===== config.mk =====
export PLATFORM = ihp-sg13g2
export DESIGN_NAME = tweak_enc_loader
export DESIGN_NICKNAME = d
export VERILOG_FILES = /design/src/rtl/tweak_enc_pkg.sv /design/src/rtl/tweak_enc_pack.sv /design/src/rtl/tweak_enc_loader.sv
export SDC_FILE = /design/constraint.sdc
export NUM_CORES = 1
export LEC_CHECK = 0
export BUFFER_PORTS_ARGS = -buffer_cell sg13g2_buf_2
export CORE_MARGIN = 20
export CORE_UTILIZATION = 50
export CTS_CLUSTER_SIZE = 8
export DETAILED_ROUTE_END_ITERATION = 10
export GPL_TIMING_DRIVEN = 0
export PLACE_DENSITY = 0.85
export SETUP_SLACK_MARGIN = 0.4
export SYNTH_ARGS = -nofsm -noshare
export SYNTH_HDL_FRONTEND = slang
export SYNTH_SLANG_ARGS = --single-unit

===== constraint.sdc =====
create_clock -name CLK -period 1.41 [get_ports CLK]
set_clock_uncertainty 0.1 [all_clocks]
set_input_delay 0.0705 -clock CLK [delete_from_list [all_inputs] [get_ports CLK]]
set_output_delay 0.0705 -clock CLK [all_outputs]
set_load 0.03 [all_outputs]

===== src/rtl/tweak_enc_pkg.sv =====
// Shared encoding constants, field widths and loader FSM state codes for the
// instruction encoder/loader.
package tweak_enc_pkg;

  localparam int EW = 2;
  localparam int IW = 6;
  localparam int RW = 12;
  localparam int DW = 24;

  localparam logic [EW-1:0] ENC_0OP = 2'd0;
  localparam logic [EW-1:0] ENC_1OP = 2'd1;
  localparam logic [EW-1:0] ENC_2OP = 2'd2;
  localparam logic [EW-1:0] ENC_3OP = 2'd3;

  localparam logic [1:0] ST_IDLE = 2'd0;
  localparam logic [1:0] ST_LOAD = 2'd1;
  localparam logic [1:0] ST_DONE = 2'd2;

  typedef struct packed {
    logic [EW-1:0] ecode;
    logic [IW-1:0] icode;
    logic [RW-1:0] rcode;
    logic [DW-1:0] dcode;
  } fields_t;

endpackage


===== src/rtl/tweak_enc_pack.sv =====
// Combinational field packer: the exact inverse of the decoder's per-encoding
// split, plus a flag saying whether the fields survived packing intact.
module tweak_enc_pack
  import tweak_enc_pkg::*;
(
  input  logic [EW-1:0] ecode,
  input  logic [IW-1:0] icode,
  input  logic [RW-1:0] rcode,
  input  logic [DW-1:0] dcode,
  output logic [31:0]   word,
  output logic          fit
);

  logic [23:0] lo;

  // Each encoding trades rcode bits for dcode bits; anything outside the kept
  // window is dropped and flagged.
  always_comb begin
    lo  = dcode;
    fit = 1'b0;
    case (ecode)
      ENC_0OP: begin
        lo  = dcode;
        fit = (rcode == '0);
      end
      ENC_1OP: begin
        lo  = {rcode[11:8], dcode[23:4]};
        fit = (rcode[7:0] == 8'h0) && (dcode[3:0] == 4'h0);
      end
      ENC_2OP: begin
        lo  = {dcode[23:8], rcode[11:4]};
        fit = (rcode[3:0] == 4'h0) && (dcode[7:0] == 8'h0);
      end
      ENC_3OP: begin
        lo  = {dcode[23:12], rcode[11:0]};
        fit = (dcode[11:0] == 12'h0);
      end
      default: ;
    endcase
  end

  assign word = {ecode, icode, lo};

endmodule


===== src/rtl/tweak_enc_loader.sv =====
// Instruction encoder/loader: packs field sets into words, buffers them in a
// small FIFO and streams them into imem at wrapping addresses when granted.
module tweak_enc_loader
  import tweak_enc_pkg::*;
#(
  parameter int NUMWORDS   = 8,
  parameter int AW         = 4,
  parameter int FIFO_DEPTH = 2
) (
  input  logic          CLK,
  input  logic          NRES,
  input  logic          start,
  input  logic [AW-1:0] base_addr,
  input  logic [AW:0]   count,
  output logic          busy,
  output logic          done,
  input  logic          in_valid,
  output logic          in_ready,
  input  logic [1:0]    in_ecode,
  input  logic [5:0]    in_icode,
  input  logic [11:0]   in_rcode,
  input  logic [23:0]   in_dcode,
  input  logic          mem_gnt,
  output logic          mem_we,
  output logic [AW-1:0] mem_addr,
  output logic [31:0]   mem_wdata,
  output logic          fit_err,
  output logic [7:0]    err_count
);

  localparam int PW = (FIFO_DEPTH > 1) ? $clog2(FIFO_DEPTH) : 1;
  localparam int OW = $clog2(FIFO_DEPTH + 1);
  localparam logic [AW-1:0] AMASK = AW'(NUMWORDS - 1);
  localparam logic [AW:0]   NW    = (AW+1)'(NUMWORDS);

  logic [1:0]    state_q, state_d;
  logic [AW-1:0] addr_q, addr_d;
  logic [AW:0]   total_q, total_d;
  logic [AW:0]   acc_q, acc_d;
  logic [AW:0]   wr_q, wr_d;
  logic [PW-1:0] rd_ptr_q, rd_ptr_d;
  logic [PW-1:0] wr_ptr_q, wr_ptr_d;
  logic [OW-1:0] occ_q, occ_d;
  logic [31:0]   fifo_q [FIFO_DEPTH];
  logic [31:0]   fifo_d [FIFO_DEPTH];
  logic          fit_err_q, fit_err_d;
  logic [7:0]    err_cnt_q, err_cnt_d;

  fields_t     in_f;
  logic [31:0] pk_word;
  logic        pk_fit;
  logic [AW:0] clamp;
  logic        full, empty, push, pop;

  assign in_f = '{ecode: in_ecode, icode: in_icode, rcode: in_rcode, dcode: in_dcode};

  tweak_enc_pack u_pack (
    .ecode (in_f.ecode),
    .icode (in_f.icode),
    .rcode (in_f.rcode),
    .dcode (in_f.dcode),
    .word  (pk_word),
    .fit   (pk_fit)
  );

  assign clamp = (count > NW) ? NW : count;
  assign full  = (occ_q == OW'(FIFO_DEPTH));
  assign empty = (occ_q == '0);

  // Ready looks only at registered occupancy, so a full FIFO never accepts
  // even when a pop happens in the same cycle.
  assign in_ready  = (state_q == ST_LOAD) && !full && (acc_q < total_q);
  assign push      = in_valid && in_ready;
  assign mem_we    = (state_q == ST_LOAD) && !empty && mem_gnt;
  assign pop       = mem_we;
  assign mem_addr  = addr_q;
  assign mem_wdata = fifo_q[rd_ptr_q];
  assign busy      = (state_q == ST_LOAD);
  assign done      = (state_q == ST_DONE);
  assign fit_err   = fit_err_q;
  assign err_count = err_cnt_q;

  always_comb begin
    state_d   = state_q;
    addr_d    = addr_q;
    total_d   = total_q;
    acc_d     = acc_q;
    wr_d      = wr_q;
    rd_ptr_d  = rd_ptr_q;
    wr_ptr_d  = wr_ptr_q;
    occ_d     = occ_q;
    fifo_d    = fifo_q;
    fit_err_d = push && !pk_fit;
    err_cnt_d = err_cnt_q;

    if (push) begin
      fifo_d[wr_ptr_q] = pk_word;
      wr_ptr_d = (wr_ptr_q == PW'(FIFO_DEPTH - 1)) ? '0 : wr_ptr_q + PW'(1);
      acc_d    = acc_q + (AW+1)'(1);
      if (!pk_fit && err_cnt_q != 8'hFF) err_cnt_d = err_cnt_q + 8'd1;
    end
    if (pop) begin
      rd_ptr_d = (rd_ptr_q == PW'(FIFO_DEPTH - 1)) ? '0 : rd_ptr_q + PW'(1);
      addr_d   = (addr_q + AW'(1)) & AMASK;
      wr_d     = wr_q + (AW+1)'(1);
    end
    case ({push, pop})
      2'b10:   occ_d = occ_q + OW'(1);
      2'b01:   occ_d = occ_q - OW'(1);
      default: ;
    endcase

    case (state_q)
      ST_IDLE: if (start) begin
        addr_d  = base_addr & AMASK;
        total_d = clamp;
        acc_d   = '0;
        wr_d    = '0;
        state_d = (clamp == '0) ? ST_DONE : ST_LOAD;
      end
      // Every accepted word has been written once wr reaches total.
      ST_LOAD: if (wr_d == total_q && occ_d == '0) state_d = ST_DONE;
      ST_DONE: state_d = ST_IDLE;
      default: state_d = ST_IDLE;
    endcase
  end

  always_ff @(posedge CLK or negedge NRES) begin
    if (!NRES) begin
      state_q   <= ST_IDLE;
      addr_q    <= '0;
      total_q   <= '0;
      acc_q     <= '0;
      wr_q      <= '0;
      rd_ptr_q  <= '0;
      wr_ptr_q  <= '0;
      occ_q     <= '0;
      fifo_q    <= '{default: '0};
      fit_err_q <= 1'b0;
      err_cnt_q <= '0;
    end else begin
      state_q   <= state_d;
      addr_q    <= addr_d;
      total_q   <= total_d;
      acc_q     <= acc_d;
      wr_q      <= wr_d;
      rd_ptr_q  <= rd_ptr_d;
      wr_ptr_q  <= wr_ptr_d;
      occ_q     <= occ_d;
      fifo_q    <= fifo_d;
      fit_err_q <= fit_err_d;
      err_cnt_q <= err_cnt_d;
    end
  end

endmodule


===== ihp-sg13g2_excerpts/config.mk =====
# Some lines of ihp-sg13g2/config.mk
# A value set with ?= is a default, which the design's own settings replace.
export DONT_USE_CELLS += \
sg13g2_lgcp_1 \
sg13g2_sighold \
sg13g2_slgcp_1 \
sg13g2_dfrbp_2
export CORE_MARGIN ?= 17.5
export PLACE_DENSITY ?= 0.65
export MIN_ROUTING_LAYER    ?= Metal2
export MAX_ROUTING_LAYER    ?= Metal5

===== ihp-sg13g2_excerpts/tech.lef =====
# Some lines of ihp-sg13g2/lef/sg13g2_tech.lef
LAYER Metal2
  TYPE ROUTING ;
  DIRECTION VERTICAL ;
  PITCH 0.48 ;
  WIDTH 0.20 ;
END Metal2
LAYER Metal3
  TYPE ROUTING ;
  DIRECTION HORIZONTAL ;
  PITCH 0.42 ;
  WIDTH 0.20 ;
END Metal3
LAYER Metal4
  TYPE ROUTING ;
  DIRECTION VERTICAL ;
  PITCH 0.48 ;
  WIDTH 0.20 ;
END Metal4
LAYER Metal5
  TYPE ROUTING ;
  DIRECTION HORIZONTAL ;
  PITCH 0.42 ;
  WIDTH 0.20 ;
END Metal5
# Some lines of ihp-sg13g2/lef/sg13g2_stdcell.lef
SITE CoreSite
  CLASS CORE ;
  SIZE 0.48 BY 3.78 ;
END CoreSite

===== ihp-sg13g2_excerpts/setRC.tcl =====
# Some lines of ihp-sg13g2/setRC.tcl
# Resistance in kohm and capacitance in pF, per um of wire. Final timing uses extracted values instead.
set_layer_rc -layer Metal2 -resistance 2.53519E-03 -capacitance 1.69121E-04
set_layer_rc -layer Metal3 -resistance 1.54329E-03 -capacitance 1.82832E-04
set_layer_rc -layer Metal4 -resistance 6.31424E-04 -capacitance 1.66454E-04
set_layer_rc -layer Metal5 -resistance 6.84051E-04 -capacitance 8.57431E-05
set_wire_rc -signal -resistance 2.07259E-03 -capacitance 1.73072E-04
set_wire_rc -clock -resistance 2.48603E-03 -capacitance 1.44812E-04

===== ihp-sg13g2_excerpts/cells.lib =====
/* Parts of the Liberty data used for synthesis and timing (excerpt, values as in the source). It
   holds, for a selection of cell families, the type with the most instances after synthesis of run
   1. It also covers part of the worst setup path after layout of run 1. Some of that path's arcs
   have their delay table, with only the index points near the path's slews and loads. Of an arc's
   conditions, only those that set its delay on the path are kept. Everything else is left out. */
/* ihp-sg13g2/lib/sg13g2_stdcell_typ_1p20V_25C.lib */
library (sg13g2_stdcell_typ_1p20V_25C) {
  delay_model : table_lookup;
  capacitive_load_unit (1,pf);
  leakage_power_unit : "1pW";
  time_unit : "1ns";
  voltage_unit : "1V";
  nom_temperature : 25;
  nom_voltage : 1.2;
  operating_conditions (sg13g2_stdcell_typ_1p20V_25C) {
    process : 1;
    temperature : 25;
    voltage : 1.2;
  }
  lu_table_template (TIMING_DELAY_7x7ds1) {
    variable_1 : input_net_transition;
    variable_2 : total_output_net_capacitance;
  }
  cell (sg13g2_a221oi_1) {
    area : 14.5152;
    pin (Y) {
      direction : "output";
      function : "!((A1*A2)+(B1*B2)+C1)";
      timing () {
        related_pin : "B2";
        timing_sense : negative_unate;
        timing_type : combinational;
        when : "(A1 * !A2 * B1 * !C1)";
        cell_rise (TIMING_DELAY_7x7ds1) {
          index_1 ("0.0186, 0.0966");
          index_2 ("0.001, 0.0234, 0.039");
          values ( \
            "0.107336, 0.3069, 0.444153", \
            "0.136267, 0.33759, 0.475176" \
          );
        }
      }
    }
    pin (A1) {
      direction : "input";
      capacitance : 0.00296655;
      rise_capacitance : 0.00294125;
      fall_capacitance : 0.00299185;
    }
    pin (A2) {
      direction : "input";
      capacitance : 0.00300247;
      rise_capacitance : 0.00305076;
      fall_capacitance : 0.00295419;
    }
    pin (B1) {
      direction : "input";
      capacitance : 0.00292453;
      rise_capacitance : 0.00291621;
      fall_capacitance : 0.00293285;
    }
    pin (B2) {
      direction : "input";
      capacitance : 0.00302059;
      rise_capacitance : 0.00308525;
      fall_capacitance : 0.00295594;
    }
    pin (C1) {
      direction : "input";
      capacitance : 0.0028559;
      rise_capacitance : 0.00293337;
      fall_capacitance : 0.00277843;
    }
  }
  cell (sg13g2_buf_1) {
    area : 7.2576;
    pin (X) {
      direction : "output";
      function : "A";
      timing () {
        related_pin : "A";
        timing_sense : positive_unate;
        timing_type : combinational;
        cell_fall (TIMING_DELAY_7x7ds1) {
          index_1 ("0.0186, 0.0966, 0.174");
          index_2 ("0.001, 0.0234");
          values ( \
            "0.0526983, 0.107891", \
            "0.0854813, 0.142136", \
            "0.105421, 0.163464" \
          );
        }
      }
    }
    pin (A) {
      direction : "input";
      capacitance : 0.00226339;
      rise_capacitance : 0.00229273;
      fall_capacitance : 0.00223405;
    }
  }
  cell (sg13g2_dfrbpq_1) {
    area : 48.9888;
    cell_leakage_power : 510.516;
    pin (Q) {
      direction : "output";
      function : "IQ";
    }
    pin (CLK) {
      direction : "input";
      capacitance : 0.00276968;
      rise_capacitance : 0.00296935;
      fall_capacitance : 0.00253673;
    }
    pin (D) {
      direction : "input";
      capacitance : 0.00141962;
      rise_capacitance : 0.00140953;
      fall_capacitance : 0.00142972;
    }
    pin (RESET_B) {
      direction : "input";
      capacitance : 0.00508666;
      rise_capacitance : 0.00509659;
      fall_capacitance : 0.00507838;
    }
    ff (IQ,IQN) {
      clear : "RESET_B'";
      clocked_on : "CLK";
      next_state : "D";
    }
  }
  cell (sg13g2_mux2_1) {
    area : 18.144;
    cell_leakage_power : 246.339;
    pin (X) {
      direction : "output";
      function : "(!S*A0)+(S*A1)";
    }
    pin (A0) {
      direction : "input";
      capacitance : 0.00278055;
      rise_capacitance : 0.00282301;
      fall_capacitance : 0.00273808;
    }
    pin (A1) {
      direction : "input";
      capacitance : 0.00288461;
      rise_capacitance : 0.0029269;
      fall_capacitance : 0.00284232;
    }
    pin (S) {
      direction : "input";
      capacitance : 0.00505031;
      rise_capacitance : 0.00509659;
      fall_capacitance : 0.00500403;
    }
  }
  cell (sg13g2_nand2b_1) {
    area : 9.072;
    pin (Y) {
      direction : "output";
      function : "!(!A_N*B)";
      timing () {
        related_pin : "A_N";
        timing_sense : positive_unate;
        timing_type : combinational;
        cell_fall (TIMING_DELAY_7x7ds1) {
          index_1 ("0.0186, 0.0966");
          index_2 ("0.001, 0.0234");
          values ( \
            "0.0626503, 0.158686", \
            "0.0948581, 0.191487" \
          );
        }
      }
    }
    pin (A_N) {
      direction : "input";
      capacitance : 0.00224218;
      rise_capacitance : 0.0022721;
      fall_capacitance : 0.00221226;
    }
    pin (B) {
      direction : "input";
      capacitance : 0.00302537;
      rise_capacitance : 0.00314371;
      fall_capacitance : 0.00290704;
    }
  }
  cell (sg13g2_nor2_1) {
    area : 7.2576;
    cell_leakage_power : 82.9235;
    pin (Y) {
      direction : "output";
      function : "!(A+B)";
    }
    pin (A) {
      direction : "input";
      capacitance : 0.00304068;
      rise_capacitance : 0.00301218;
      fall_capacitance : 0.00306918;
    }
    pin (B) {
      direction : "input";
      capacitance : 0.00291906;
      rise_capacitance : 0.00299277;
      fall_capacitance : 0.00284534;
    }
  }
  cell (sg13g2_nor4_2) {
    area : 21.7728;
    pin (Y) {
      direction : "output";
      function : "!(A+B+C+D)";
      timing () {
        related_pin : "B";
        timing_sense : negative_unate;
        timing_type : combinational;
        cell_rise (TIMING_DELAY_7x7ds1) {
          index_1 ("0.0186, 0.0966, 0.174");
          index_2 ("0.001, 0.0468");
          values ( \
            "0.106402, 0.381209", \
            "0.131772, 0.407908", \
            "0.148284, 0.429142" \
          );
        }
      }
    }
    pin (A) {
      direction : "input";
      capacitance : 0.00575888;
      rise_capacitance : 0.00569235;
      fall_capacitance : 0.0058254;
    }
    pin (B) {
      direction : "input";
      capacitance : 0.00571716;
      rise_capacitance : 0.00569981;
      fall_capacitance : 0.0057345;
    }
    pin (C) {
      direction : "input";
      capacitance : 0.00567206;
      rise_capacitance : 0.00570015;
      fall_capacitance : 0.00564397;
    }
    pin (D) {
      direction : "input";
      capacitance : 0.00553397;
      rise_capacitance : 0.00571868;
      fall_capacitance : 0.00534926;
    }
  }
}

; Word level (Yosys, flattened, before mapping)
; Cells that the tools add are included.
[word_totals]
reg_bits = 98
input_bits = 58
elab_cells = 92
[op_classes]
n_addsub = 8
n_lt_le_gt_ge = 5
eq_ne = 12
n_mux = 25
bitwise_logic = 2
reduce_logical = 28
[ops]
columns = operator, n
row1 = $mux 32, 4
row2 = $pmux 24 s4, 1
row3 = $bwmux 64, 1
row4 = $mux 5, 7
row5 = $demux 32 s1, 1
row6 = $logic_not 12->1, 2
row7 = $logic_not 8->1, 2
row8 = $mux 4, 3
row9 = $logic_and 1x1->1, 11
row10 = $add 5x1->5 const B, 2
row11 = $eq 2x2->1 const B, 5
row12 = $add 8x1->8 const B, 1
row13 = $logic_not 2->1, 4
row14 = $logic_not 4->1, 2
row15 = $ne 8x8->1 const B, 1
row16 = $pmux 2 s2, 2
row17 = $eq 2x1->1 const B, 3
row18 = $mux 2, 3
row19 = $reduce_and 2->1, 3
row20 = $eq 5x5->1, 1
row21 = $gt 5x4->1 const B, 1
row22 = $logic_not 5->1, 1
row23 = $lt 5x5->1, 1
row24 = $ge 2x2->1 const B, 2
row25 = other kinds (11), 16

; Logic depth before layout (Yosys ltp)
; Gate-level depths: netlist of run 1.
[logic_depth]
ltp_word = 11
depth_mapped = 10
ltp_nobuf = 7

; Cells and area by module
; From an unflattened synthesis of run 1, not the netlist that was laid out.
[unflattened]
hier_cells = 414
area_unflattened_um2 = 9113.6
[by_module_without_submodules]
columns = module, n_inst, cells_each, area_each_um2
row1 = tweak_enc_loader, 1, 352, 8137.5
row2 = tweak_enc_pack, 1, 62, 976.1

; Worst setup path before layout of run 1
; No wires, ideal clock.
[synth_timing]
kind = reg-to-reg
from = register occ_q[0]
to = register state_q[1]
t_arrival_ns = 1.166
t_required_ns = 1.193
path_slack_ns = 0.027
stages_incl_launch_ff = 9
n_path_buf = 2
period_less_slack_ns = 1.383
path_cell_list = dfrbpq_1 > buf_16 > o21ai_1 > or2_1 > buf_8 > nand2_2 > or4_1 > a221oi_1 > a21o_1
[synth_via]
elab_chain_cells = 11
[synth_rtl]
columns = element, line
row1 = start: declaration, tweak_enc_loader.sv:43  ; logic [OW-1:0] occ_q, occ_d;
row2 = start signal: assignment, tweak_enc_loader.sv:137  ; occ_q <= '0;
row3 = start signal: assignment, tweak_enc_loader.sv:149  ; occ_q <= occ_d;
row4 = $eq 2x2->1, tweak_enc_loader.sv:67  ; assign full = (occ_q == OW'(FIFO_DEPTH));
row5 = $logic_not 1->1, tweak_enc_loader.sv:72  ; assign in_ready = (state_q == ST_LOAD) && !full && (acc_q < total_q);
row6 = $logic_and 1x1->1 (2 in series), tweak_enc_loader.sv:72
row7 = $logic_and 1x1->1, tweak_enc_loader.sv:73  ; assign push = in_valid && in_ready;
row8 = $eq 2x1->1 or $eq 2x2->1 (tied branches), tweak_enc_loader.sv:107  ; case ({push, pop})
row9 = $pmux 2 s2, tweak_enc_loader.sv:107
row10 = $logic_not 2->1, tweak_enc_loader.sv:122  ; ST_LOAD: if (wr_d == total_q && occ_d == '0) state_d = ST_DONE;
row11 = $logic_and 1x1->1 (*), tweak_enc_loader.sv:122
row12 = $ne 2x1->1 (no source line) (*), -
row13 = $reduce_and 2->1 (no source line) (*), -
row14 = end signal: assignment, tweak_enc_loader.sv:142  ; state_q <= state_d;
row15 = end: declaration, tweak_enc_loader.sv:36  ; logic [1:0] state_q, state_d;
; Every way passes the cells marked *; elsewhere a longest branch is shown, timed or not.
; A chain may end at the register's enable or synchronous reset.

; Worst setup path in the final report of run 1
[layout_timing]
from = register state_q[1]
to = register state_q[1]
[layout_via]
elab_chain_cells = 10
[layout_rtl]
columns = element, line
row1 = $eq 2x1->1, "tweak_enc_loader.sv:72, tweak_enc_loader.sv:74, tweak_enc_loader.sv:113"
row2 = $logic_and 1x1->1 (2 in series), tweak_enc_loader.sv:72
row3 = $logic_and 1x1->1, tweak_enc_loader.sv:73
row4 = $eq 2x1->1 or $eq 2x2->1 (tied branches), tweak_enc_loader.sv:107
row5 = $pmux 2 s2, tweak_enc_loader.sv:107
row6 = $logic_not 2->1, tweak_enc_loader.sv:122
row7 = $logic_and 1x1->1, tweak_enc_loader.sv:122
row8 = $ne 2x1->1 (no source line), -
row9 = $reduce_and 2->1 (no source line), -
; Several ways; a longest one is shown, not always the timed one.

; The excerpt's cells in the synthesized netlist of run 1
[synth_cell_usage]
columns = cell, n, area_um2
row1 = mux2_1, 109, 1977.7
row2 = dfrbpq_1, 97, 4751.9
row3 = nor2_1, 23, 166.9
row4 = buf_1, 15, 108.9
row5 = nand2b_1, 10, 90.7
row6 = nor4_2, 2, 43.5
row7 = a221oi_1, 2, 29.0
row8 = types not in the excerpt (29), 167, 2077.4
row9 = all cells, 425, 9246.1

; Cell delays on the worst setup path of the routed design of run 1
; Extracted parasitics: loads include the wires, and delays are computed at the effective capacitance, not at the whole load.
[layout_path_start]
kind = reg-to-reg
launch_clk_at_ns = 0.3308
[layout_path_arcs]
columns = cell, pins, edges, input_wire_delay_ns, input_transition_ns, output_load_pF, cell_delay_ns, out_arrival_ns
row1 = dfrbpq_1, CLK -> Q, rise -> fall, 0.0000, 0.0378, 0.0088, 0.1826, 0.5134
row2 = nand2b_1, A_N -> Y, fall -> fall, 0.0001, 0.0358, 0.0090, 0.1040, 0.6176
row3 = buf_8, A -> X, fall -> fall, 0.0000, 0.0647, 0.0231, 0.0928, 0.7104
row4 = buf_1, A -> X, fall -> fall, 0.0001, 0.0253, 0.0064, 0.0688, 0.7792
row5 = buf_4, A -> X, fall -> fall, 0.0001, 0.0291, 0.0331, 0.0895, 0.8688
row6 = nor4_2, B -> Y, fall -> rise, 0.0006, 0.0389, 0.0192, 0.2221, 1.0915
row7 = nand2_2, A -> Y, rise -> fall, 0.0004, 0.2148, 0.0114, 0.1000, 1.1919
row8 = a21o_1, A1 -> X, fall -> fall, 0.0002, 0.0740, 0.0053, 0.1256, 1.3177
row9 = a221oi_1, B2 -> Y, fall -> rise, 0.0000, 0.0337, 0.0054, 0.1525, 1.4702
row10 = buf_2, A -> X, rise -> rise, 0.0001, 0.1346, 0.0147, 0.1268, 1.5970
row11 = a21o_1, A1 -> X, rise -> rise, 0.0003, 0.0442, 0.0030, 0.0987, 1.6960
[layout_path_end]
t_arrival_ns = 1.6960
t_required_ns = 1.5280
path_slack_ns = -0.1680

==> flow_summary.toml, run 1 <==
[critical_path]
cp_top_family = "simple AND/OR/NAND/NOR gates"
crit_type = "flop to flop"
start_kind = "flop"
critPathMaxStageDelay_ns = 0.22
slowest_stage = "nor4_2"
critPathArrivalTime_ns = 1.70
crit_top_cell = "a21o_1"
cp.required_ns = 1.53
crit_path_end_kind = "flop"
crit_buf_inv = 4
path_max_fanout = 4
crit_chain = "nand2b_1 > buf_8 > buf_1 > buf_4 > nor4_2 > nand2_2 > a21o_1 > a221oi_1 > buf_2 > a21o_1"

[cells_and_area]
stdcell_area_um2 = 13850
fillers = 590
final_layout_size_suffix_gt1_share_pct = 32.41
n_antenna_cell = 0
final_cells = 688
synthToLayoutAreaGrowth_pct = 49.82
nets = 733

[floorplanning]
initial_core_util_pct = 51.63
core_area_um2 = 17910
fp.dieW_um = 176.0
num_rows = 35
taps = 0
io-pin-count = 107
die_h_um = 176.0
floorplan.die_area_um2 = 30970

[synthesis]
dominantRegCellSynth = "dfrbpq_1"
synth_top_area_cell = "dfrbpq_1"
syn_avg_cell_area_um2 = 21.76
synth.cell_area_um2 = 9246
synth-seq-area-share_pct = 51.39
synth.net_count = 483
synth.distinct_cells = 36
yosys_warnings = 1
ys_seq_elements = 97
ys_top_cells_by_area = "dfrbpq_1 51%, mux2_1 21%, mux4_1 3.3%, xnor2_1 3.1%, nor2_1 1.8%"
syn_inst = 425
synth_top_area_share_pct = 51.39

[placed_design]
io_buffers = 104
place.gp.congestion = 0.5505
dp.cells = 565
dpl_cell_area_um2 = 10500
dpl.hpwl_um = 14910
pre_cts_slack_ns = -0.4093

[detailed_routing]
drc = 0
routed_wl_um = 24950
num_vias = 4588
drtAntennaViolNets = 0
viasPerCell = 6.669
wire_per_inst_um = 36.26
drt_iter0_drc = 363
firstDrtPassIters = 4

[clocking]
htreeDepth = 4
clk_path_buf_depth = 2
numCtsBuffers = 17
clock-sinks = 97
clock-root-buffer = "buf_4"
cts_tree = "built"
clk_latency_ns = 0.33
clk_pin_slew_ns = 0.04

[global_routing]
grt_pass1_wl_um = 34680
grt_max_degree = 17
grt_util_all_layers_pct = 10.10
grt_overflow = 0
grt_pass1_vias = 4528
antenna_found_initial = 0

[sta]
min_period_over_period_pct = 111.9
setup_violations = 72
holdWs_ns = 0.01627
slew_headroom_pct = 85.33
grt_setup_unrepaired = "true"
finalHoldViolCount = 0
tightest_slew_ns = 0.3679
period_needed_ns = 1.578
drv_slew = 0
fmax_mhz = 633.7
drv_fanout = 1
worst_slack_ns = -0.1680

[hold_path]
hp-class = "input port to flop"

[status]
violations = "max-fanout violations, negative setup slack"
status = "finished with violations"

[power]
leakagePower_nw = 434.1
powerDensity_nw_per_um2 = 1145
ir_worst_vdd_mv = 10.24

[run]
maxCapViolations = 0
[Yosys cell counts (2+ instances only)]
library cell  number
a21o_1             3
a21oi_1           17
a221oi_1           2
a22oi_1            2
and2_1             8
and3_1             2
buf_1             15
buf_2              4
buf_4              2
buf_8              7
dfrbpq_1          97
inv_1             15
mux2_1           109
mux4_1             8
nand2_1           11
nand2b_1          10
nand3_1           10
nand4_1            6
nor2_1            23
nor2b_1            9
nor3_1             5
nor3_2             2
nor4_1             7
nor4_2             2
o21ai_1           12
or2_1              2
or4_1              3
xnor2_1           20
xor2_1             5
[flip-flops by register name, summed over array words and instances (netlist names)]
register and flops:
wr_ptr_q 1, state_q 2, wr_q 5, total_q 4
fifo_q 64, occ_q 2, acc_q 5, mem_addr 4
err_count 8, rd_ptr_q 1, fit_err 1
[cells in the final DEF (no fill, tap or decap), types with 3 or more instances in the layout]
| cell type | Yosys | final |
|---|---|---|
| a21o_1 | 3 | 3 |
| a21oi_1 | 17 | 16 |
| and2_1 | 8 | 8 |
| buf_1 | 15 | 47 |
| buf_16 | 1 | 28 |
| buf_2 | 4 | 85 |
| buf_4 | 2 | 6 |
| buf_8 | 7 | 75 |
| dfrbpq_1 | 97 | 91 |
| dfrbpq_2 | 0 | 6 |
| dlygate4sd3_1 | 0 | 36 |
| inv_1 | 15 | 28 |
| mux2_1 | 109 | 107 |
| mux4_1 | 8 | 8 |
| nand2_1 | 11 | 7 |
| nand2_2 | 1 | 5 |
| nand2b_1 | 10 | 9 |
| nand3_1 | 10 | 10 |
| nand4_1 | 6 | 6 |
| nor2_1 | 23 | 23 |
| nor2b_1 | 9 | 8 |
| nor3_2 | 2 | 5 |
| nor4_1 | 7 | 6 |
| nor4_2 | 2 | 3 |
| o21ai_1 | 12 | 12 |
| or4_1 | 3 | 3 |
| xnor2_1 | 20 | 20 |
| xor2_1 | 5 | 5 |
[worst reg2reg max path, stage delays in order, from the launching register on]
cell	delay (ns)
dfrbpq_1	0.18
nand2b_1	0.10
buf_8	0.09
buf_1	0.07
buf_4	0.09
nor4_2	0.22
nand2_2	0.10
a21o_1	0.13
a221oi_1	0.15
buf_2	0.13
a21o_1	0.10
[final timing paths]
kind / startpoint / to / slack [ns] / cells after the start
setup / recovery: state_q[1] / state_q[1] / -0.17 / 10
hold / removal: in_rcode[8] / fifo_q[20] / 0.02 / 3
setup reg to reg: state_q[1] / state_q[1] / -0.17 / 10
hold reg to reg: mem_addr[3] / mem_addr[3] / 0.19 / 2
max in group asynchronous: NRES / fifo_q[33] / 0.55 / 5
min in group asynchronous: NRES / fifo_q[61] / 0.14 / 3
[repair_timing]
action,in CTS,in global routing
setup buffers,35,20
resized for setup,158,57
pin swaps,20,17
hold buffers,36,0
hold endpoints to repair,56,0
endpoints found under the setup margin,132,143
[routing by layer]
layer	global-route usage [%]	vias up	wire length (um)
Metal1	-	2110	-
Metal2	28.93	2270	14360
Metal3	13.29	204	9332
Metal4	0.1174	4	1231
Metal5	0	-	24
[power by group]
| group | switching, W | internal (W) |
|---|---|---|
| sequential | 0.000591 | 0.00551 |
| clock | 0.000779 | 0.000889 |
| combinational | 0.00309 | 0.00500 |
| total | 0.00446 | 0.0114 |
[cells by family (layout without fill, tap and decap cells)]
group | after synthesis | after routing | synth area share [%]
simple gates | 105 | 105 | 10.77
mux | 117 | 117 | 24.69
flops | 97 | 97 | 51.39
buf+inv | 45 | 308 | 5.416
xor+xnor | 25 | 25 | 3.925
compound gates | 36 | 36 | 3.806
[final cells by class]
type | count | area (um2) | share of cell area, %
multi-input combinational | 283 | 4059 | 29.30
clock inverter | 15 | 81.65 | 0.5894
buffer | 29 | 731.2 | 5.278
inverter | 16 | 123.4 | 0.8906
timing repair buffer | 231 | 3703 | 26.73
sequential | 97 | 4763 | 34.38
clock buffer | 17 | 391.9 | 2.829
[per-stage QoR]
| step | util [%] | setup TNS, ns | total power, W |
|---|---|---|---|
| 6_report | 77.36 | -4.794 | 0.01586 |
| 5_1_grt | 77.36 | -11.08 | 0.01637 |
| 4_1_cts | 74.32 | -2.803 | 0.01503 |
| 3_5_place_dp | 58.61 | -19.93 | 0.01086 |
| 3_3_place_gp | 57.15 | -18.69 | 0.01061 |
| 2_1_floorplan | - | 0 | 0.009409 |
Note: power is estimated with default switching activity, not from simulation.
==> run 2: changes to the inputs <==
HOLD_SLACK_MARGIN = 0.06   (was not set)
PLACE_DENSITY = 0.83   (was 0.85)
SYNTH_HIERARCHICAL = 1   (was not set)
clock period = 1.91 ns   (was 1.41 ns; I/O delays follow)
==> run 2 against run 1 <==
  * The run ends with max-fanout violations unresolved
  * Worst setup slack better by 0.52 ns
  * Critical path depth unchanged
  * Critical path type unchanged
  * Sequential power is 26% lower
  * Utilization fell by 5.9 points
  * Non-clock buffer count is 5 higher
  * Final cell count down 0.58%
  * Via count shrank 4.4%
==> flow_summary.toml, run 2 <==
[cells_and_area]
nets = 729
synthToLayoutAreaGrowth_pct = 39.48
fillers = 704
largest_reg_flops = 64
n_antenna_cell = 0
final_cell_mix = "114 x buf_2, 111 x mux2_1, 90 x dfrbpq_1"
layout_commonest_cell = "buf_2"
final_layout_size_suffix_gt1_share_pct = 26.17
top_register = "fifo_q"

[critical_path]
slowest_stage = "dfrbpq_2"
critPathArrivalTime_ns = 1.67
cp.required_ns = 2.03
r2r-start = "state_q[1]"
reg2reg_to = "fifo_q[18]"
path_max_fanout = 8
crit_buf_inv = 4
crit_type = "flop to flop"
setup.worst_path.start = "state_q[1]"
critPathMaxStageDelay_ns = 0.19
cp_top_family = "simple AND/OR/NAND/NOR gates"
start_kind = "flop"
reg2reg_depth = 10
crit_path_end_kind = "flop"
crit_chain = "nand2b_2 > nor3_2 > nand3_1 > or2_1 > buf_8 > nor2_2 > buf_8 > buf_16 > buf_16 > mux2_1"
cp.depth = 10
endpoint = "fifo_q[18]"
regToRegSetupSlack_ns = 0.35

[sta]
drv_fanout = 1
fmax_mhz = 642.4
min_period_over_period_pct = 81.51
setup_violations = 0
drv_slew = 0
period_needed_ns = 1.557
slew_headroom_pct = 89.35
finalHoldViolCount = 0
worst_slack_ns = 0.3533
tightest_slew_ns = 0.2670
grt_setup_unrepaired = "true"

[synthesis]
ys_seq_elements = 97
dominantRegCellSynth = "dfrbpq_1"
syn_avg_cell_area_um2 = 22.01
ys_top_cells_by_area = "dfrbpq_1 52%, mux2_1 22%, mux4_1 3.3%, xnor2_1 2.5%, buf_8 2.1%"
synth.distinct_cells = 34
synth-seq-area-share_pct = 52.14
synth.cell_area_um2 = 9114
yosys-top-cells-count = "111 x mux2_1, 97 x dfrbpq_1, 20 x nor2_1"
synth_top_area_cell = "dfrbpq_1"
synth.net_count = 472
yosys_warnings = 4
synth.most_common_cell = "mux2_1"
syn_inst = 414
synth_top_area_share_pct = 52.14

[floorplanning]
floorplan.die_area_um2 = 30630
initial_core_util_pct = 51.26
fp.dieW_um = 175.0
die_h_um = 175.0
core_area_um2 = 17780
num_rows = 35
taps = 0
io-pin-count = 107

[global_routing]
grt_max_degree = 17
grt_pass1_wl_um = 32440
grt_pass1_vias = 4408
grt_util_all_layers_pct = 9.463
grt_overflow = 0
antenna_found_initial = 0

[status]
status = "finished with violations"
violations = "max-fanout violations"

[power]
combPwrFrac_pct = 42.9
powerDensity_nw_per_um2 = 787.2
p_seq_share_pct = 45.2
pwr-share-clk_pct = 11.9
power.share.switching_pct = 29.25
p_sw_w = 0.002927
ir_worst_vdd_mv = 8.390
p_int_w = 0.007079
leakagePower_nw = 449.8
p_total_w = 0.01001

[clocking]
numCtsBuffers = 17
clk_pin_slew_ns = 0.04
clock-root-buffer = "buf_4"
clock-sinks = 97
cts_tree = "built"
htreeDepth = 4
clk_path_buf_depth = 2
clk_latency_ns = 0.33

[detailed_routing]
num_vias = 4385
wire_per_inst_um = 33.02
drtAntennaViolNets = 0
firstDrtPassIters = 4
drt_iter0_drc = 233
drc = 0
routed_wl_um = 22590
viasPerCell = 6.411

[placed_design]
io_buffers = 98
place.gp.congestion = 0.5435
pre_cts_slack_ns = -0.2259
dpl.hpwl_um = 15050

[hold_path]
hp-class = "input port to flop"

[run]
maxCapViolations = 0
-- run 2: metal layers --
layer	part of all wire [%]	vias up	track usage, %	wire, um
Metal1	-	2082	-	-
Metal2	54	2072	25.69	12250
Metal3	39	229	13.20	8710
Metal4	7.2	2	0.5460	1620
Metal5	0.0089	-	0	2
-- run 2: worst min-delay path, delay by kind of cell --
family	cells	cell delay (ns)
muxes	2	0.30
buffers and inverters	1	0.06
-- run 2: logic make-up after synthesis --
logic type / Yosys count / share of synthesized area [%]
flip-flops: 97 / 52.14
buffers and inverters: 40 / 4.559
AO/OA/AOI/OAI: 37 / 4.020
AND/OR/NAND/NOR: 98 / 10.17
XOR/XNOR: 23 / 3.663
multiplexers: 119 / 25.44
-- run 2: worst min path at each step --
stage / start / endpoint / depth (start not counted)
6_report: in_rcode[1] / fifo_q[1] / 3
5_1_grt: in_rcode[1] / fifo_q[1] / 3
4_1_cts: in_rcode[1] / fifo_q[1] / 3
3_5_place_dp: base_addr[2] / mem_addr[2] / 3
3_3_place_gp: base_addr[2] / mem_addr[2] / 3
2_1_floorplan: NRES / acc_q[0] / 0
-- run 2: power by group through the flow --
stage / Clock, W / Combinational [W] / Sequential, W
CTS: 0.00121 / 0.00391 / 0.00449
floorplan: 0 / 0.00243 / 0.00447
finish: 0.00119 / 0.00430 / 0.00452
global placement: 0 / 0.00335 / 0.00446
global route: 0.00128 / 0.00454 / 0.00460
detailed placement: 0 / 0.00349 / 0.00452
-- run 2: area by class of cell --
cell class	instances	area [um2]	area share [%]
flip-flops and latches	97	4765	37.48
multi-input cells	277	3975	31.27
repair buffers	238	2925	23.01
plain buffers	27	499.0	3.925
clock buffers	17	391.9	3.083
clock inverters	15	81.65	0.6423
inverters	13	74.39	0.5852
-- run 2: timing repair --
action / CTS / global route
endpoints found under the hold margin: 70 / 0
setup buffers: 18 / 21
endpoints found under the setup margin: 98 / 103
pin swaps: 9 / 15
hold buffers: 68 / 0
resized for setup: 38 / 35
-- run 2: through the flow --
stage / hold WS [ns] / setup TNS, ns / std cells / cell area (um2) / util (%)
final: 0.09602 / 0 / 684 / 12710 / 71.49
after global routing: 0.08190 / 0 / 684 / 12710 / 71.49
after CTS: 0.06966 / 0 / 663 / 12240 / 68.83
after detailed placement: 0.1626 / -5.087 / 545 / 10240 / 57.61
after global placement: 0.1575 / 0 / 512 / 10000 / 56.27
after floorplan: 0.09107 / 0 / 414 / 9116 / -
==> run 3: changes to the inputs <==
PLACE_DENSITY = 0.86   (was 0.83)
clock period = 1.3 ns   (was 1.91 ns; I/O delays follow)
==> run 3 against run 2 <==
  * Sequential share of layout area down 2.5 points
  * First-iteration DRC count rose by 44%
  * Global-route usage increased by 1.0 points
  * Non-clock buffer count rose by 10
  * Critical path type unchanged
  * Routed wire length is 7.5% higher
  * Via count up 3.9%
  * Register-to-register slack worse by 0.61 ns
  * Worst setup slack worse by 0.61 ns
  * Clock-buffer cell count unchanged
  * Sequential cell count stayed put
  * Design area grew 7.4%
  * The flow finishes with violations (max-fanout violations, negative setup slack)
  * Critical endpoint is now fifo_q[15]
  * Utilization is 5.3 points higher
==> flow_summary.toml, run 3 (synthesis results as in run 2) <==
[status]
status = "finished with violations"
violations = "max-fanout violations, negative setup slack"

[cells_and_area]
final_cells = 694
n_antenna_cell = 0
nets = 739
stdcell_area_um2 = 13660
top_register = "fifo_q"
final_layout_size_suffix_gt1_share_pct = 31.27
fillers = 582
final_cell_mix = "109 x mux2_1, 80 x dfrbpq_1, 72 x buf_8"
largest_reg_flops = 64
post-route-util_pct = 76.80
seq_area_um2 = 4783
synthToLayoutAreaGrowth_pct = 49.83
multi_input_area_um2 = 4072
layout_commonest_cell = "mux2_1"

[critical_path]
endpoint = "fifo_q[15]"
slowest_stage = "dfrbpq_2"
reg2reg_to = "fifo_q[15]"
critPathArrivalTime_ns = 1.68
path_max_fanout = 8
r2r-start = "occ_q[1]"
crit_top_cell = "buf_8"
cp.required_ns = 1.42
setup.worst_path.start = "occ_q[1]"
crit_path_end_kind = "flop"
regToRegSetupSlack_ns = -0.26
start_kind = "flop"
crit_type = "flop to flop"
critPathMaxStageDelay_ns = 0.20
crit_chain = "nor2b_1 > nor3_2 > nand3_1 > or2_1 > buf_8 > nor2_2 > buf_8 > buf_16 > mux2_2"
reg2reg_depth = 9

[detailed_routing]
drtAntennaViolNets = 0
firstDrtPassIters = 5
metal4_wirelength_um = 1268
drt-metal2-wl_um = 13690
num_vias = 4554
viasPerCell = 6.562
wire_per_inst_um = 34.98
drc = 0
routed_wl_um = 24280
drt_iter0_drc = 335
route.metal3.wl_um = 9277

[global_routing]
grt_pass1_wl_um = 35530
antenna_found_initial = 0
grt_overflow = 0
grt_pass1_vias = 4521
grt_max_degree = 17
grt_util_all_layers_pct = 10.50

[sta]
worst_slack_ns = -0.2569
drv_fanout = 1
fmax_mhz = 642.3
tightest_slew_ns = 0.3100
grt_setup_unrepaired = "true"
setup_tns_ns = -14.99
slew_headroom_pct = 87.64
min_period_over_period_pct = 119.8
finalHoldViolCount = 0
setup_violations = 82
period_needed_ns = 1.557
drv_slew = 0

[power]
power.share.switching_pct = 28.48
pwr-share-clk_pct = 10.6
p_int_w = 0.01208
combPwrFrac_pct = 49.6
ir_worst_vdd_mv = 8.825
leakagePower_nw = 430.3
p_sw_w = 0.004808
p_total_w = 0.01689
p_seq_share_pct = 39.8
powerDensity_nw_per_um2 = 1237

[floorplanning]
io-pin-count = 107
core_area_um2 = 17780
die_h_um = 175.0
initial_core_util_pct = 51.26
taps = 0
floorplan.die_area_um2 = 30630
num_rows = 35
fp.dieW_um = 175.0

[clocking]
clk_path_buf_depth = 2
clk_latency_ns = 0.34
clock-root-buffer = "buf_4"
cts_tree = "built"
clk_pin_slew_ns = 0.04
clock-sinks = 97
numCtsBuffers = 17
htreeDepth = 4

[placed_design]
dp.cells = 545
io_buffers = 98
place.gp.congestion = 0.5411
dpl.hpwl_um = 14630
dpl_cell_area_um2 = 10290

[run]
maxCapViolations = 0

[hold_path]
hp-class = "input port to flop"
-- run 3: routing by layer --
| layer | track usage (%) | share of wire, % |
|---|---|---|
| Metal5 | 0 | 0.18 |
| Metal4 | 0.2214 | 5.2 |
| Metal3 | 14.08 | 38 |
| Metal2 | 29.62 | 56 |
-- run 3: worst max-delay path: cells and delay by family (launching register included) --
family | cells | cell delay [ns]
buffers and inverters | 3 | 0.30
and+or+nand+nor | 5 | 0.65
DFF | 1 | 0.20
muxes | 1 | 0.20
-- run 3: worst min-delay path by stage --
stage | start | slack [ns] | depth (start not counted) | to
floorplan | NRES | 0.06 | 0 | acc_q[0]
detailed placement | base_addr[0] | 0.13 | 3 | mem_addr[0]
finish | in_rcode[10] | 0.1 | 3 | fifo_q[38]
global placement | base_addr[2] | 0.13 | 3 | mem_addr[2]
CTS | in_rcode[9] | -0.03 | 3 | fifo_q[21]
global route | in_rcode[10] | 0.06 | 3 | fifo_q[6]
-- run 3: cell type report --
class	count	area share (%)
sequential	97	35.03
timing repair buffer	248	27.04
buffer	27	3.999
inverter	13	0.6511
multi-input combinational	277	29.82
clock buffer	17	2.870
clock inverter	15	0.5979
-- run 3: what timing repair did --
item	in CTS	in global routing
pin swaps	22	19
hold buffers	55	2
setup buffers	46	14
endpoints found under the setup margin	134	141
endpoints found under the hold margin	78	2
cloned	0	0
resized for setup	163	42
-- run 3: power by group through the flow --
stage | clock network, W | registers (W) | logic [W]
2_1_floorplan | 0 | 0.00657 | 0.00362
3_3_place_gp | 0 | 0.00656 | 0.00496
3_5_place_dp | 0 | 0.00663 | 0.00515
4_1_cts | 0.00178 | 0.00661 | 0.00770
5_1_grt | 0.00193 | 0.00681 | 0.00874
6_report | 0.00179 | 0.00672 | 0.00837
-- run 3: metrics by stage --
step	setup slack [ns]	hold slack, ns
3_3_place_gp	-0.4344	0.1267
6_report	-0.2569	0.09575
2_1_floorplan	-0.1874	0.06057
4_1_cts	-0.1849	-0.03240
5_1_grt	-0.2997	0.06358
3_5_place_dp	-0.7359	0.1295
